$ cat src/rtl/instr_fetch_unit_pkg.sv
// instr_fetch_unit_pkg: shared FSM states, PC constants and instruction field positions
package instr_fetch_unit_pkg;
    typedef enum logic [1:0] {IDLE, FETCH, DECODE, EXEC} state_e;
    localparam logic [15:0] PC_RESET = 16'h0000;
    localparam logic [15:0] PC_STEP  = 16'd2;
    localparam int OPC_MSB  = 15;
    localparam int OPC_LSB  = 11;
    localparam int FLAG_BIT = 10;
    localparam int IMM_MSB  = 9;
endpackage

$ cat src/rtl/instr_fetch_unit_pc_register.sv
// pc_register: program counter with next-PC mux (hold, PC+2, or branch target)
//   clk_i/rst_ni : clock, asynchronous active-low reset
//   advance_i    : retire current instruction, update PC this edge
//   load_i       : take target_i instead of PC+2 when advancing
//   target_i     : branch/jump target, bit 0 forced low
//   pc_o         : current program counter
module pc_register
    import instr_fetch_unit_pkg::*;
(
    input  logic        clk_i,
    input  logic        rst_ni,
    input  logic        advance_i,
    input  logic        load_i,
    input  logic [15:0] target_i,
    output logic [15:0] pc_o
);
    logic [15:0] pc_q, pc_d;

    // PC+2 wraps naturally in 16 bits; targets are halfword aligned
    always_comb begin
        pc_d = advance_i ? (load_i ? (target_i & 16'hFFFE) : pc_q + PC_STEP) : pc_q;
    end

    always_ff @(posedge clk_i or negedge rst_ni) begin
        if (!rst_ni) pc_q <= PC_RESET;
        else         pc_q <= pc_d;
    end

    assign pc_o = pc_q;
endmodule

$ cat src/rtl/instr_fetch_unit.sv
// instr_fetch_unit: fetch/decode/exec sequencer holding IR and driving instruction memory
//   CLK, RESET_N          : clock, asynchronous active-low reset
//   MemData, MemReady     : instruction memory response
//   PCIn, PCWrite, Stall  : branch target, branch request, retire hold from datapath
//   IMemAddr, IMemReq     : instruction memory request
//   OPCODE, flagbit, Immediate, InstrValid : decoded fields of IR and their qualifier
//   PC                    : address of the instruction held in IR
module instr_fetch_unit
    import instr_fetch_unit_pkg::*;
(
    input  logic        CLK,
    input  logic        RESET_N,
    input  logic [15:0] MemData,
    input  logic        MemReady,
    input  logic [15:0] PCIn,
    input  logic        PCWrite,
    input  logic        Stall,
    output logic [15:0] IMemAddr,
    output logic        IMemReq,
    output logic [4:0]  OPCODE,
    output logic        flagbit,
    output logic [9:0]  Immediate,
    output logic        InstrValid,
    output logic [15:0] PC
);
    state_e      state_q, state_d;
    logic [15:0] ir_q, ir_d;
    logic        pc_advance;

    // MemReady is only honoured in FETCH; PC only moves when EXEC retires
    always_comb begin
        state_d    = state_q;
        ir_d       = ir_q;
        pc_advance = 1'b0;
        case (state_q)
            IDLE:    state_d = FETCH;
            FETCH:   if (MemReady) begin
                         ir_d    = MemData;
                         state_d = DECODE;
                     end
            DECODE:  state_d = EXEC;
            EXEC:    if (!Stall) begin
                         pc_advance = 1'b1;
                         state_d    = FETCH;
                     end
            default: state_d = IDLE;
        endcase
    end

    always_ff @(posedge CLK or negedge RESET_N) begin
        if (!RESET_N) begin
            state_q <= IDLE;
            ir_q    <= 16'h0000;
        end else begin
            state_q <= state_d;
            ir_q    <= ir_d;
        end
    end

    pc_register u_pc (
        .clk_i     (CLK),
        .rst_ni    (RESET_N),
        .advance_i (pc_advance),
        .load_i    (PCWrite),
        .target_i  (PCIn),
        .pc_o      (PC)
    );

    // Decoded from registered state so reset drops them without waiting for a clock
    assign IMemReq    = (state_q == FETCH);
    assign InstrValid = (state_q == DECODE) || (state_q == EXEC);
    assign IMemAddr   = PC;
    assign OPCODE     = ir_q[OPC_MSB:OPC_LSB];
    assign flagbit    = ir_q[FLAG_BIT];
    assign Immediate  = ir_q[IMM_MSB:0];
endmodule

$ cat config.mk
export PLATFORM = ihp-sg13g2
export DESIGN_NAME = instr_fetch_unit
export DESIGN_NICKNAME = d
export VERILOG_FILES = /design/src/rtl/instr_fetch_unit_pkg.sv /design/src/rtl/instr_fetch_unit_pc_register.sv /design/src/rtl/instr_fetch_unit.sv
export SDC_FILE = /design/constraint.sdc
export NUM_CORES = 1
export LEC_CHECK = 0
export BUFFER_PORTS_ARGS = -buffer_cell sg13g2_buf_2
export CAP_MARGIN = 20
export CORE_MARGIN = 20
export CORE_UTILIZATION = 45
export CTS_BUF_LIST = sg13g2_buf_8
export CTS_CLUSTER_SIZE = 5
export DETAILED_ROUTE_END_ITERATION = 10
export PLACE_DENSITY = 0.84
export SLEW_MARGIN = 5
export SYNTH_ARGS = -nofsm -noshare
export SYNTH_HDL_FRONTEND = slang
export SYNTH_SLANG_ARGS = --single-unit
$ cat constraint.sdc
create_clock -name CLK -period 1 [get_ports CLK]
set_clock_uncertainty 0.05 [all_clocks]
set_input_delay 0.2 -clock CLK [delete_from_list [all_inputs] [get_ports CLK]]
set_output_delay 0.2 -clock CLK [all_outputs]
set_load 0.02 [all_outputs]
== Word-level counts from Yosys, hierarchy flattened ==
Cells that the tools add are included.
W data, S select, Z words.

* Bits of input ports: 37
* Output and inout bits: 50
* Word-level logic and storage cells: 19
* Register bits after elaboration: 34

* Add/subtract/negate cells: 1
* Eq/ne operators: 5
* Multiplexer cells: 6
* Reduce and logical (&&, ||, !) cells: 4

{| class="wikitable"
|+ Operators with widths
! cell !! number
|-
| $add A16 B2 Y16 const B || 1
|-
| $mux W16 || 1
|-
| $pmux W2 S4 || 1
|-
| $eq A2 B2 Y1 const B || 2
|-
| $mux W2 || 2
|-
| $ne A2 B2 Y1 const B || 2
|-
| $reduce_and A2 Y1 || 2
|-
| $eq A2 B1 Y1 const B || 1
|-
| $logic_not A2 Y1 || 1
|-
| $mux W1 || 2
|-
| $logic_or A1 B1 Y1 || 1
|}

== Logic depth before layout (Yosys ltp) ==
Gate-level depths: netlist of the first run.

* Depth after elaboration: 3
* Gate-level depth with buffers: 6
* Gate-level depth less buffers: 4

== Cells and area by module ==
From an unflattened synthesis of the first run, not the netlist that was laid out.

* Cells, all modules: 183
* Area total of the unflattened synthesis: 3171.4 µm²

{| class="wikitable"
|+ By module, submodules not included
! module !! cells each !! times used !! area each (µm²)
|-
| pc_register || 125 || 1 || 1790.6
|-
| instr_fetch_unit || 58 || 1 || 1380.8
|}

== Least setup slack after synthesis of the first run ==
No wires, ideal clock.

* Path type: register -> register
* Start point: register u_pc.pc_q[1] (netlist: u_pc.pc_o[1])
* End point: register u_pc.pc_q[14] (netlist: u_pc.pc_o[14])
* Clock period less this slack: 1.150 ns
* Setup time: 0.120 ns
* Path slack: -0.150 ns
* Cell stages (with the launch flop): 5
* Arrival: 0.980 ns
* Data required time: 0.830 ns
* Cell sequence: dfrbpq_1 > nand4_1 > or2_1 > or4_1 > nand3_1

* Word-level cells in the longest chain between the ends: 2

{| class="wikitable"
|+ RTL lines
! element !! line !! source
|-
| from (decl) || instr_fetch_unit_pc_register.sv:17 || <nowiki>logic [15:0] pc_q, pc_d;</nowiki>
|-
| from (signal assigned) || instr_fetch_unit_pc_register.sv:26 || <nowiki>else pc_q <= pc_d;</nowiki>
|-
| $add A16 B2 Y16 || instr_fetch_unit_pc_register.sv:21 || <nowiki>pc_d = advance_i ? (load_i ? (target_i & 16'hFFFE) : pc_q + PC_STEP) : pc_q;</nowiki>
|-
| $mux W16 || instr_fetch_unit_pc_register.sv:21 ||
|}

No other way between the ends.
A chain may end at the register's enable or synchronous reset.

== Final worst setup path of the first run ==
* Start point: register u_pc.pc_q[7] (netlist: u_pc.pc_o[7])
* End point: register u_pc.pc_q[13] (netlist: u_pc.pc_o[13])

The elaborated chain is that of the path after synthesis.

==> out/metrics.yaml, run 1 <==
outcome:
  status: "completed"
cts:
  clock-sinks: 33
  clockBufferDepth: 2
  h-tree-depth: 3
  cts_tree: "built"
  clk_root_buffer_cell: "buf_8"
  cts_buffers: 9
  clk_latency_ps: 170
  ctsHoldBuffers: 0
  clkSlewWorstSetupHoldPaths_ps: 30
final_layout:
  drive_gt1_share_pct: 40.1
  syn2layout_area_growth_pct: 39.5
  antenna_cells: 0
  final_cells: 302
  utilization_pct: 66.0
  nets: 334
grt:
  grt_use_total_pct: 6.71
  grt_max_degree: 9
  grt_pass1_wl_microns: 11200
  grt_overflow: 0
  grt_pass1_vias: 1667
  antenna_found_initial: 0
sta:
  tns_ps: 0
  relSlewSlack_pct: 91.0
  rsz0062_at_grt: "true"
  tightest_slew_ps: 225
  period_minus_slack_ps: 964
  fin_crit_sh_pct: 96.4
  hold_viol: 0
  fmax_ghz: 1.04
  drv_fanout: 0
  hold_ws_ps: 158
  slew_viol_final: 0
  setup_viol: 0
setup_path:
  cp-start-kind: "register"
  critPathArrivalTime_ps: 960
  r2r_cells: 6
  critPathLaunch: "u_pc.pc_o[7]"
  end_kind: "register"
  required_ps: 1000
  path_class: "register to register"
  worstPathMaxFanout: 5
  r2r_slack_ps: 40
  reg2reg_from: "u_pc.pc_o[7]"
  worstReg2RegEnd: "u_pc.pc_o[13]"
  crit_end: "u_pc.pc_o[13]"
pwr:
  p_clk_share_pct: 16.4
  leakage_uw: 0.170
  swShare_pct: 31.7
  vdd_drop_max_mv: 8.12
  powerDensity_nw_per_um2: 1500
  p_sw_uw: 2070
  finalPower_uw: 6520
  p_int_uw: 4450
  combPwrFrac_pct: 38.8
  p_seq_share_pct: 44.8
route:
  vias: 1627
  wirelength_microns: 7480
  antenna_left: 0
  drc: 0
  vias_per_cell: 5.39
  wl_per_cell_microns: 24.8
  drtPass1Iterations: 4
  drtIter0Drc: 63
synthesis:
  synth_top_area_share_pct: 51.8
  synth_area_per_cell_sq_um: 16.7
  synthMuxAreaShare_pct: 9.30
  yosysTopAreaCell: "dfrbpq_1"
  synth-xor-area-share_pct: 0
  ys_ff_latch: 33
  synth_comb_area_leader: "simple AND/OR/NAND/NOR gates"
  synthTopCellsByCount: "33 x dfrbpq_1, 21 x buf_1, 21 x o21ai_1, 16 x mux2_1, 14 x inv_1"
  synth.area.top_cells: "dfrbpq_1 52%, mux2_1 9.3%, o21ai_1 6.1%"
  yosysSeqAreaShare_pct: 51.8
  synthMostInstantiatedCell: "dfrbpq_1"
  synth_ff_type: "dfrbpq_1"
  yosys_warnings: 1
  syn_inst: 187
  syn_area_sq_um: 3120
  synth.distinct_cells: 26
  synth_compound_area_share_pct: 12.7
  yosys.area_share.simple_pct: 17.3
job:
  drv_cap: 0
die:
  die_w_microns: 123
  fp.dieH_microns: 123
  start_util_pct: 47.3
  ioPinCount: 87
  placementRows: 21
  die_area_sq_um: 15200
  taps: 0
  core_area_sq_um: 6590
min_path:
  holdCritPathClass: "primary input to register"
placed_design:
  gp_congestion: 0.557
  dp_cells: 279
  hpwl_microns: 6090
  port_buffers: 83
==> sequential cells by signal, summed over array words and instances, names as in the netlist <==
register	flops
u_pc.pc_o	15
state_q	2
ir_q	16
==> worst max-delay path: stages (launching register included) <==
cell and delay (ps):
dfrbpq_2 190, nand3_1 110, buf_2 130, nor2_2 120, buf_1 100, nand4_1 100, nand3_1 60
==> placed cells by master (no fill, tap or decap), types with 3 or more instances in the layout <==
cell,Yosys,final
a21oi_1,10,10
a22oi_1,8,8
and4_1,3,3
buf_1,21,25
buf_2,3,91
buf_4,1,4
buf_8,0,12
dfrbpq_1,33,25
dfrbpq_2,0,8
inv_1,14,21
mux2_1,16,16
nand2_1,7,6
nand2b_1,5,5
nand3_1,7,7
nand3b_1,3,3
nand4_1,3,3
nor2_1,8,8
nor3_1,11,9
o21ai_1,21,21
==> what timing repair did <==
item / 4_1_cts / 5_1_grt
resized for setup: 2 / 6
setup buffers: 3 / 4
hold endpoints to repair: 0 / 0
cloned: 0 / 0
pin swaps: 1 / 7
endpoints found under the setup margin: 1 / 11
==> cell type report <==
| class | instances | area (sq um) |
|---|---|---|
| fillers | 332 | 2240 |
| flip-flops and latches | 33 | 1630 |
| multi-input cells | 114 | 1240 |
| repair buffers | 123 | 1140 |
| clock buffers | 9 | 212 |
| inverters | 14 | 76.2 |
| clock inverters | 7 | 38.1 |
| tie cells | 2 | 14.5 |
==> power by group through the flow <==
stage | Clock [uW] | Combinational [uW] | Sequential [uW]
after floorplan | 0 | 1040 | 3340
after global placement | 0 | 2440 | 2940
after detailed placement | 0 | 2500 | 2960
after CTS | 1080 | 2510 | 2950
after global routing | 1140 | 2710 | 2980
final | 1070 | 2530 | 2920
==> worst min-delay path by stage <==
stage / startpoint / endpoint / slack, ps / cells past startpoint
2_1_floorplan: RESET_N / ir_q[0] / 250 / 0
3_3_place_gp: ir_q[4] / ir_q[4] / 260 / 1
3_5_place_dp: ir_q[14] / ir_q[14] / 260 / 1
4_1_cts: PCIn[2] / u_pc.pc_o[2] / 150 / 3
5_1_grt: MemData[11] / ir_q[11] / 150 / 2
6_report: PCIn[2] / u_pc.pc_o[2] / 160 / 3
==> metrics by stage <==
step | cell area, sq um | setup slack, ps
floorplan | 3150 | -24.1
global placement | 4030 | 3.89
detailed placement | 4030 | -26.6
CTS | 4310 | 18.2
global route | 4350 | -30.2
finish | 4350 | 35.5
==> per-layer routing <==
layer | global-route usage, % | share of wire (%) | wire, microns | vias to the layer above
Metal1 | - | - | - | 888
Metal2 | 18.8 | 59 | 4390 | 712
Metal3 | 9.24 | 40 | 2980 | 27
Metal4 | 0 | 1.5 | 114 | 0
Metal5 | 0 | 0 | 0 | -
==> cell families after synthesis <==
group,after synthesis
other,1
buffers and inverters,39
flip-flops,33
AND/OR/NAND/NOR,57
AO/OA/AOI/OAI,41
multiplexers,16
Note: power is estimated with default switching activity, not from simulation.
==> run 2: changes to the inputs <==
- SETUP_SLACK_MARGIN: default -> 0.15
==> run 2 against run 1 <==
Against the previous run:
- the flow now finishes with violations (setup timing)
- register-to-register slack got worse by 90 ps
- worst hold slack improved by 11 ps
- combinational power rose by 45%
- highest routed layer is now Metal5
- sequential cell count did not move
- via count rose by 21%
- total power rose by 19%
- wire length rose by 32%
- worst setup slack got worse by 93 ps
- critical path depth did not move
- global-route usage rose by 0.90 points
==> out/metrics.yaml, run 2 (same netlist as run 1, synthesis figures left out) <==
final_layout:
  nFillCells: 245
  mostFrequentLayoutCells: "84 x buf_2, 31 x buf_8, 29 x buf_1"
  regMostFlops: "ir_q"
  multi_input_area_sq_um: 1300
  syn2layout_area_growth_pct: 61.2
  final_cells: 323
  nets: 355
  drive_gt1_share_pct: 48.0
  layout_commonest_cell: "buf_2"
  largest_reg_flops: 16
  seq_area_sq_um: 1640
  final_area_sq_um: 5030
  antenna_cells: 0
sta:
  fmax_ghz: 0.946
  period_minus_slack_ps: 1060
  fin_crit_sh_pct: 106
  relSlewSlack_pct: 91.0
  drv_fanout: 0
  setup_viol: 8
  slew_viol_final: 0
  hold_ws_ps: 169
  rsz0062_at_grt: "true"
  setup_ws_ps: -57.0
  hold_viol: 0
  tightest_slew_ps: 226
setup_path:
  cp_num_buf_inv: 2
  critical-path-top-delay-family: "simple AND/OR/NAND/NOR gates"
  reg2reg_from: "u_pc.pc_o[4]"
  end_kind: "register"
  cpPeakStageDelay_ps: 200
  required_ps: 990
  cp-start-kind: "register"
  cpMaxStageDelayCell: "dfrbpq_2"
  critPathLaunch: "u_pc.pc_o[4]"
  worstPathMaxFanout: 6
  worstPathCellList: "and4_1 > nand3b_1 > buf_2 > buf_1 > o21ai_1 > a22oi_1"
  path_class: "register to register"
  critPathArrivalTime_ps: 1050
grt:
  grt_pass1_vias: 1728
  grt_overflow: 0
  use_metal4_pct: 0
  metal2_usage_pct: 22.7
  grt_max_degree: 9
  grt_use_total_pct: 7.60
  top_usage_layer: "Metal2"
  antenna_found_initial: 0
  grt_pass1_wl_microns: 12600
  use_metal3_pct: 9.45
route:
  wirelength_microns: 9890
  drtPass1Iterations: 4
  drtIter0Drc: 143
  wirelength_metal2_microns: 5700
  wl_per_cell_microns: 30.6
  antenna_left: 0
  vias: 1975
  route.metal3.wl_microns: 3400
  wl_metal4_microns: 790
  vias_per_cell: 6.11
  drc: 0
cts:
  h-tree-depth: 3
  cts_tree: "built"
  clk_root_buffer_cell: "buf_8"
  clock-sinks: 33
  clockBufferDepth: 2
  cts_buffers: 9
  clkSlewWorstSetupHoldPaths_ps: 30
  clk_latency_ps: 170
placed_design:
  placed_area_sq_um: 4040
  hpwl_microns: 6060
  port_buffers: 83
  dp_cells: 282
  gp_congestion: 0.572
die:
  die_w_microns: 123
  core_area_sq_um: 6590
  fp.dieH_microns: 123
  start_util_pct: 47.3
  placementRows: 21
  die_area_sq_um: 15200
  taps: 0
  ioPinCount: 87
pwr:
  leakage_uw: 0.156
  vdd_drop_max_mv: 10.9
  finalPower_uw: 7750
  powerDensity_nw_per_um2: 1540
outcome:
  violations: "setup timing"
  status: "complete, but fails checks"
min_path:
  holdCritPathClass: "primary input to register"
  min_from: "MemData[14]"
job:
  drv_cap: 0
run 2: cell types whose count changed in the layout (fill, tap and decap cells not counted), moves of 3 or more:
cell / change
buf_8: +19
buf_2: -7
buf_1: +4
buf_16: +4
dfrbpq_1: -4
dfrbpq_2: +4
nor2_1: -3
nor2_2: +3
run 2: what timing repair did:
item,in CTS,in global routing
pin swaps,10,20
hold endpoints to repair,0,0
setup buffers,12,13
hold buffers,0,0
setup endpoints to repair,37,47
resized for setup,21,44
run 2: power breakdown:
part	switching, uW	internal (uW)	total, uW
Sequential	310	2680	2990
Clock	416	681	1100
Combinational	1740	1930	3670
run 2: final cells by class:
type	count	share of cell area [%]
clock inverter	7	0.758
inverter	14	1.59
tie	2	0.289
multi-input combinational	114	25.9
sequential	33	32.6
clock buffer	9	4.22
timing repair buffer	144	34.7
run 2: per-layer routing:
metal / vias up / share of wire [%]
Metal4: 2 / 8.0
Metal2: 911 / 58
Metal3: 127 / 34
Metal1: 935 / -
Metal5: - / 0.081
run 2: path summary, 6_finish.rpt:
path,to,slack [ps],cells after the start
setup reg to reg,u_pc.pc_o[7],-60,6
setup / recovery,u_pc.pc_o[7],-60,6
max in group asynchronous,u_pc.pc_o[12],390,2
hold / removal,ir_q[14],170,2
hold reg to reg,ir_q[1],260,1
min in group asynchronous,ir_q[8],220,1
run 2: per-stage QoR:
step	setup TNS [ps]	util, %	setup WS, ps
after global placement	0	61.3	38.4
after detailed placement	0	61.3	1.09
after floorplan	-23.6	-	-23.6
after CTS	0	68.2	42.5
final	-254	76.3	-57.0
after global routing	-887	76.3	-141
==> run 3: changes to the inputs <==
- BUFFER_PORTS_ARGS: -buffer_cell sg13g2_buf_2 -> default
- CORE_UTILIZATION: 45 -> 57
- DONT_BUFFER_PORTS: default -> 1
- PLACE_DENSITY: 0.84 -> 0.83
==> run 3 against run 2 <==
Against the previous run:
- the run now ends clean
- wire length down 29%
- first-iteration DRC count down 5.6%
- total power down 17%
- die area down 14%
- register-to-register slack better by 60 ps
- final area down 23%
- sequential cell count unchanged
- clock power down 4%
- global-route usage up 0.10 points
- critical path type unchanged
- highest routed layer unchanged
==> out/metrics.yaml, run 3 (same netlist as run 1, synthesis figures left out) <==
placed_design:
  place_ws_ps: 21.0
  hpwl_microns: 5210
  gp_congestion: 0.549
  dp_cells: 198
  port_buffers: 0
grt:
  grt_overflow: 0
  antenna_found_initial: 0
  grt_pass1_vias: 1476
  metal2_usage_pct: 21.8
  use_metal4_pct: 0.0377
  grt_max_degree: 34
  top_usage_layer: "Metal2"
  use_metal3_pct: 10.4
  grt_pass1_wl_microns: 10600
  grt_use_total_pct: 7.71
final_layout:
  nets: 263
  regMostFlops: "ir_q"
  mostFrequentLayoutCells: "25 x buf_1, 21 x inv_1, 21 x o21ai_1"
  largest_reg_flops: 16
  final_cells: 231
  antenna_cells: 0
  layout_commonest_cell: "buf_1"
  nFillCells: 200
  syn2layout_area_growth_pct: 24.6
  drive_gt1_share_pct: 25.1
setup_path:
  reg2reg_from: "u_pc.pc_o[2]"
  end_kind: "register"
  critPathArrivalTime_ps: 980
  required_ps: 990
  path_class: "register to register"
  r2r_slack_ps: 7
  r2r_cells: 6
  worstPathMaxFanout: 6
  worstReg2RegEnd: "u_pc.pc_o[7]"
  cp-start-kind: "register"
cts:
  cts_tree: "built"
  clockBufferDepth: 2
  clock-sinks: 33
  clkSlewWorstSetupHoldPaths_ps: 30
  cts_buffers: 9
  clk_latency_ps: 170
  clk_root_buffer_cell: "buf_8"
  h-tree-depth: 3
sta:
  slew_viol_final: 0
  hold_viol: 0
  hold_ws_ps: 72.4
  tightest_slew_ps: 217
  period_minus_slack_ps: 993
  fin_crit_sh_pct: 99.3
  setup_ws_ps: 6.66
  relSlewSlack_pct: 91.4
  setup_viol: 0
  drv_fanout: 0
  fmax_ghz: 1.01
  tns_ps: 0
  rsz0062_at_grt: "true"
die:
  die_area_sq_um: 13000
  placementRows: 18
  start_util_pct: 62.5
  taps: 0
  ioPinCount: 87
  fp.dieH_microns: 114
  die_w_microns: 114
  core_area_sq_um: 5000
pwr:
  leakage_uw: 0.104
  powerDensity_nw_per_um2: 1650
  vdd_drop_max_mv: 12.6
outcome:
  status: "completed"
min_path:
  min_from: "PCWrite"
  whs_path_depth: 1
  min_to: "u_pc.pc_o[4]"
  holdCritPathClass: "primary input to register"
route:
  drtIter0Drc: 135
  wirelength_microns: 7020
  antenna_left: 0
  drc: 0
  vias: 1511
  drtPass1Iterations: 4
  wl_per_cell_microns: 30.4
  vias_per_cell: 6.54
job:
  drv_cap: 0
[run 3: changes by cell type in the layout (fill, tap and decap cells not counted), sizes merged]
| cell | delta |
|---|---|
| buf | -92 |
[run 3: how the worst max path moves through the flow]
stage / from / end / slack (ps) / cells after the start
2_1_floorplan: u_pc.pc_o[2] / u_pc.pc_o[14] / -20 / 4
3_3_place_gp: Stall / u_pc.pc_o[4] / 40 / 6
3_5_place_dp: u_pc.pc_o[2] / u_pc.pc_o[9] / 20 / 5
4_1_cts: u_pc.pc_o[1] / u_pc.pc_o[9] / 40 / 5
5_1_grt: u_pc.pc_o[1] / u_pc.pc_o[15] / -60 / 6
6_report: u_pc.pc_o[2] / u_pc.pc_o[7] / 7 / 6
[run 3: layout make-up]
type / instances / area (sq um) / share of cell area (%)
clock inverters: 7 / 38.1 / 0.980
clock buffers: 9 / 212 / 5.46
flip-flops and latches: 33 / 1640 / 42.2
multi-input cells: 114 / 1260 / 32.3
tie cells: 2 / 14.5 / 0.373
repair buffers: 52 / 651 / 16.8
inverters: 14 / 76.2 / 1.96
[run 3: critical path, stage by stage (launching register included)]
cell and delay, ps:
dfrbpq_2 200, and4_1 190, nand3b_1 100, buf_2 120, buf_1 80, o21ai_1 50, a22oi_1 70
[run 3: metal layers]
metal	wire length, microns	vias to the layer above
Metal5	9	-
Metal4	263	3
Metal3	2710	64
Metal2	4040	693
Metal1	-	751
[run 3: power breakdown]
part           switching (uW)  internal, uW
Clock                     376           680
Sequential                525          2690
Combinational            1110          1050
Total                    2010          4420
[run 3: through the flow]
stage | utilization [%] | area [sq um] | total power, uW
after floorplan | - | 3180 | 4420
after global placement | 65.0 | 3250 | 4750
after detailed placement | 65.0 | 3250 | 4870
after CTS | 74.0 | 3700 | 6170
after global routing | 77.8 | 3890 | 6750
final | 77.8 | 3890 | 6430
[run 3: repair_timing]
item	4_1_cts	5_1_grt
setup buffers	14	3
pin swaps	9	10
hold buffers	0	0
endpoints found under the setup margin	37	51
resized for setup	19	26
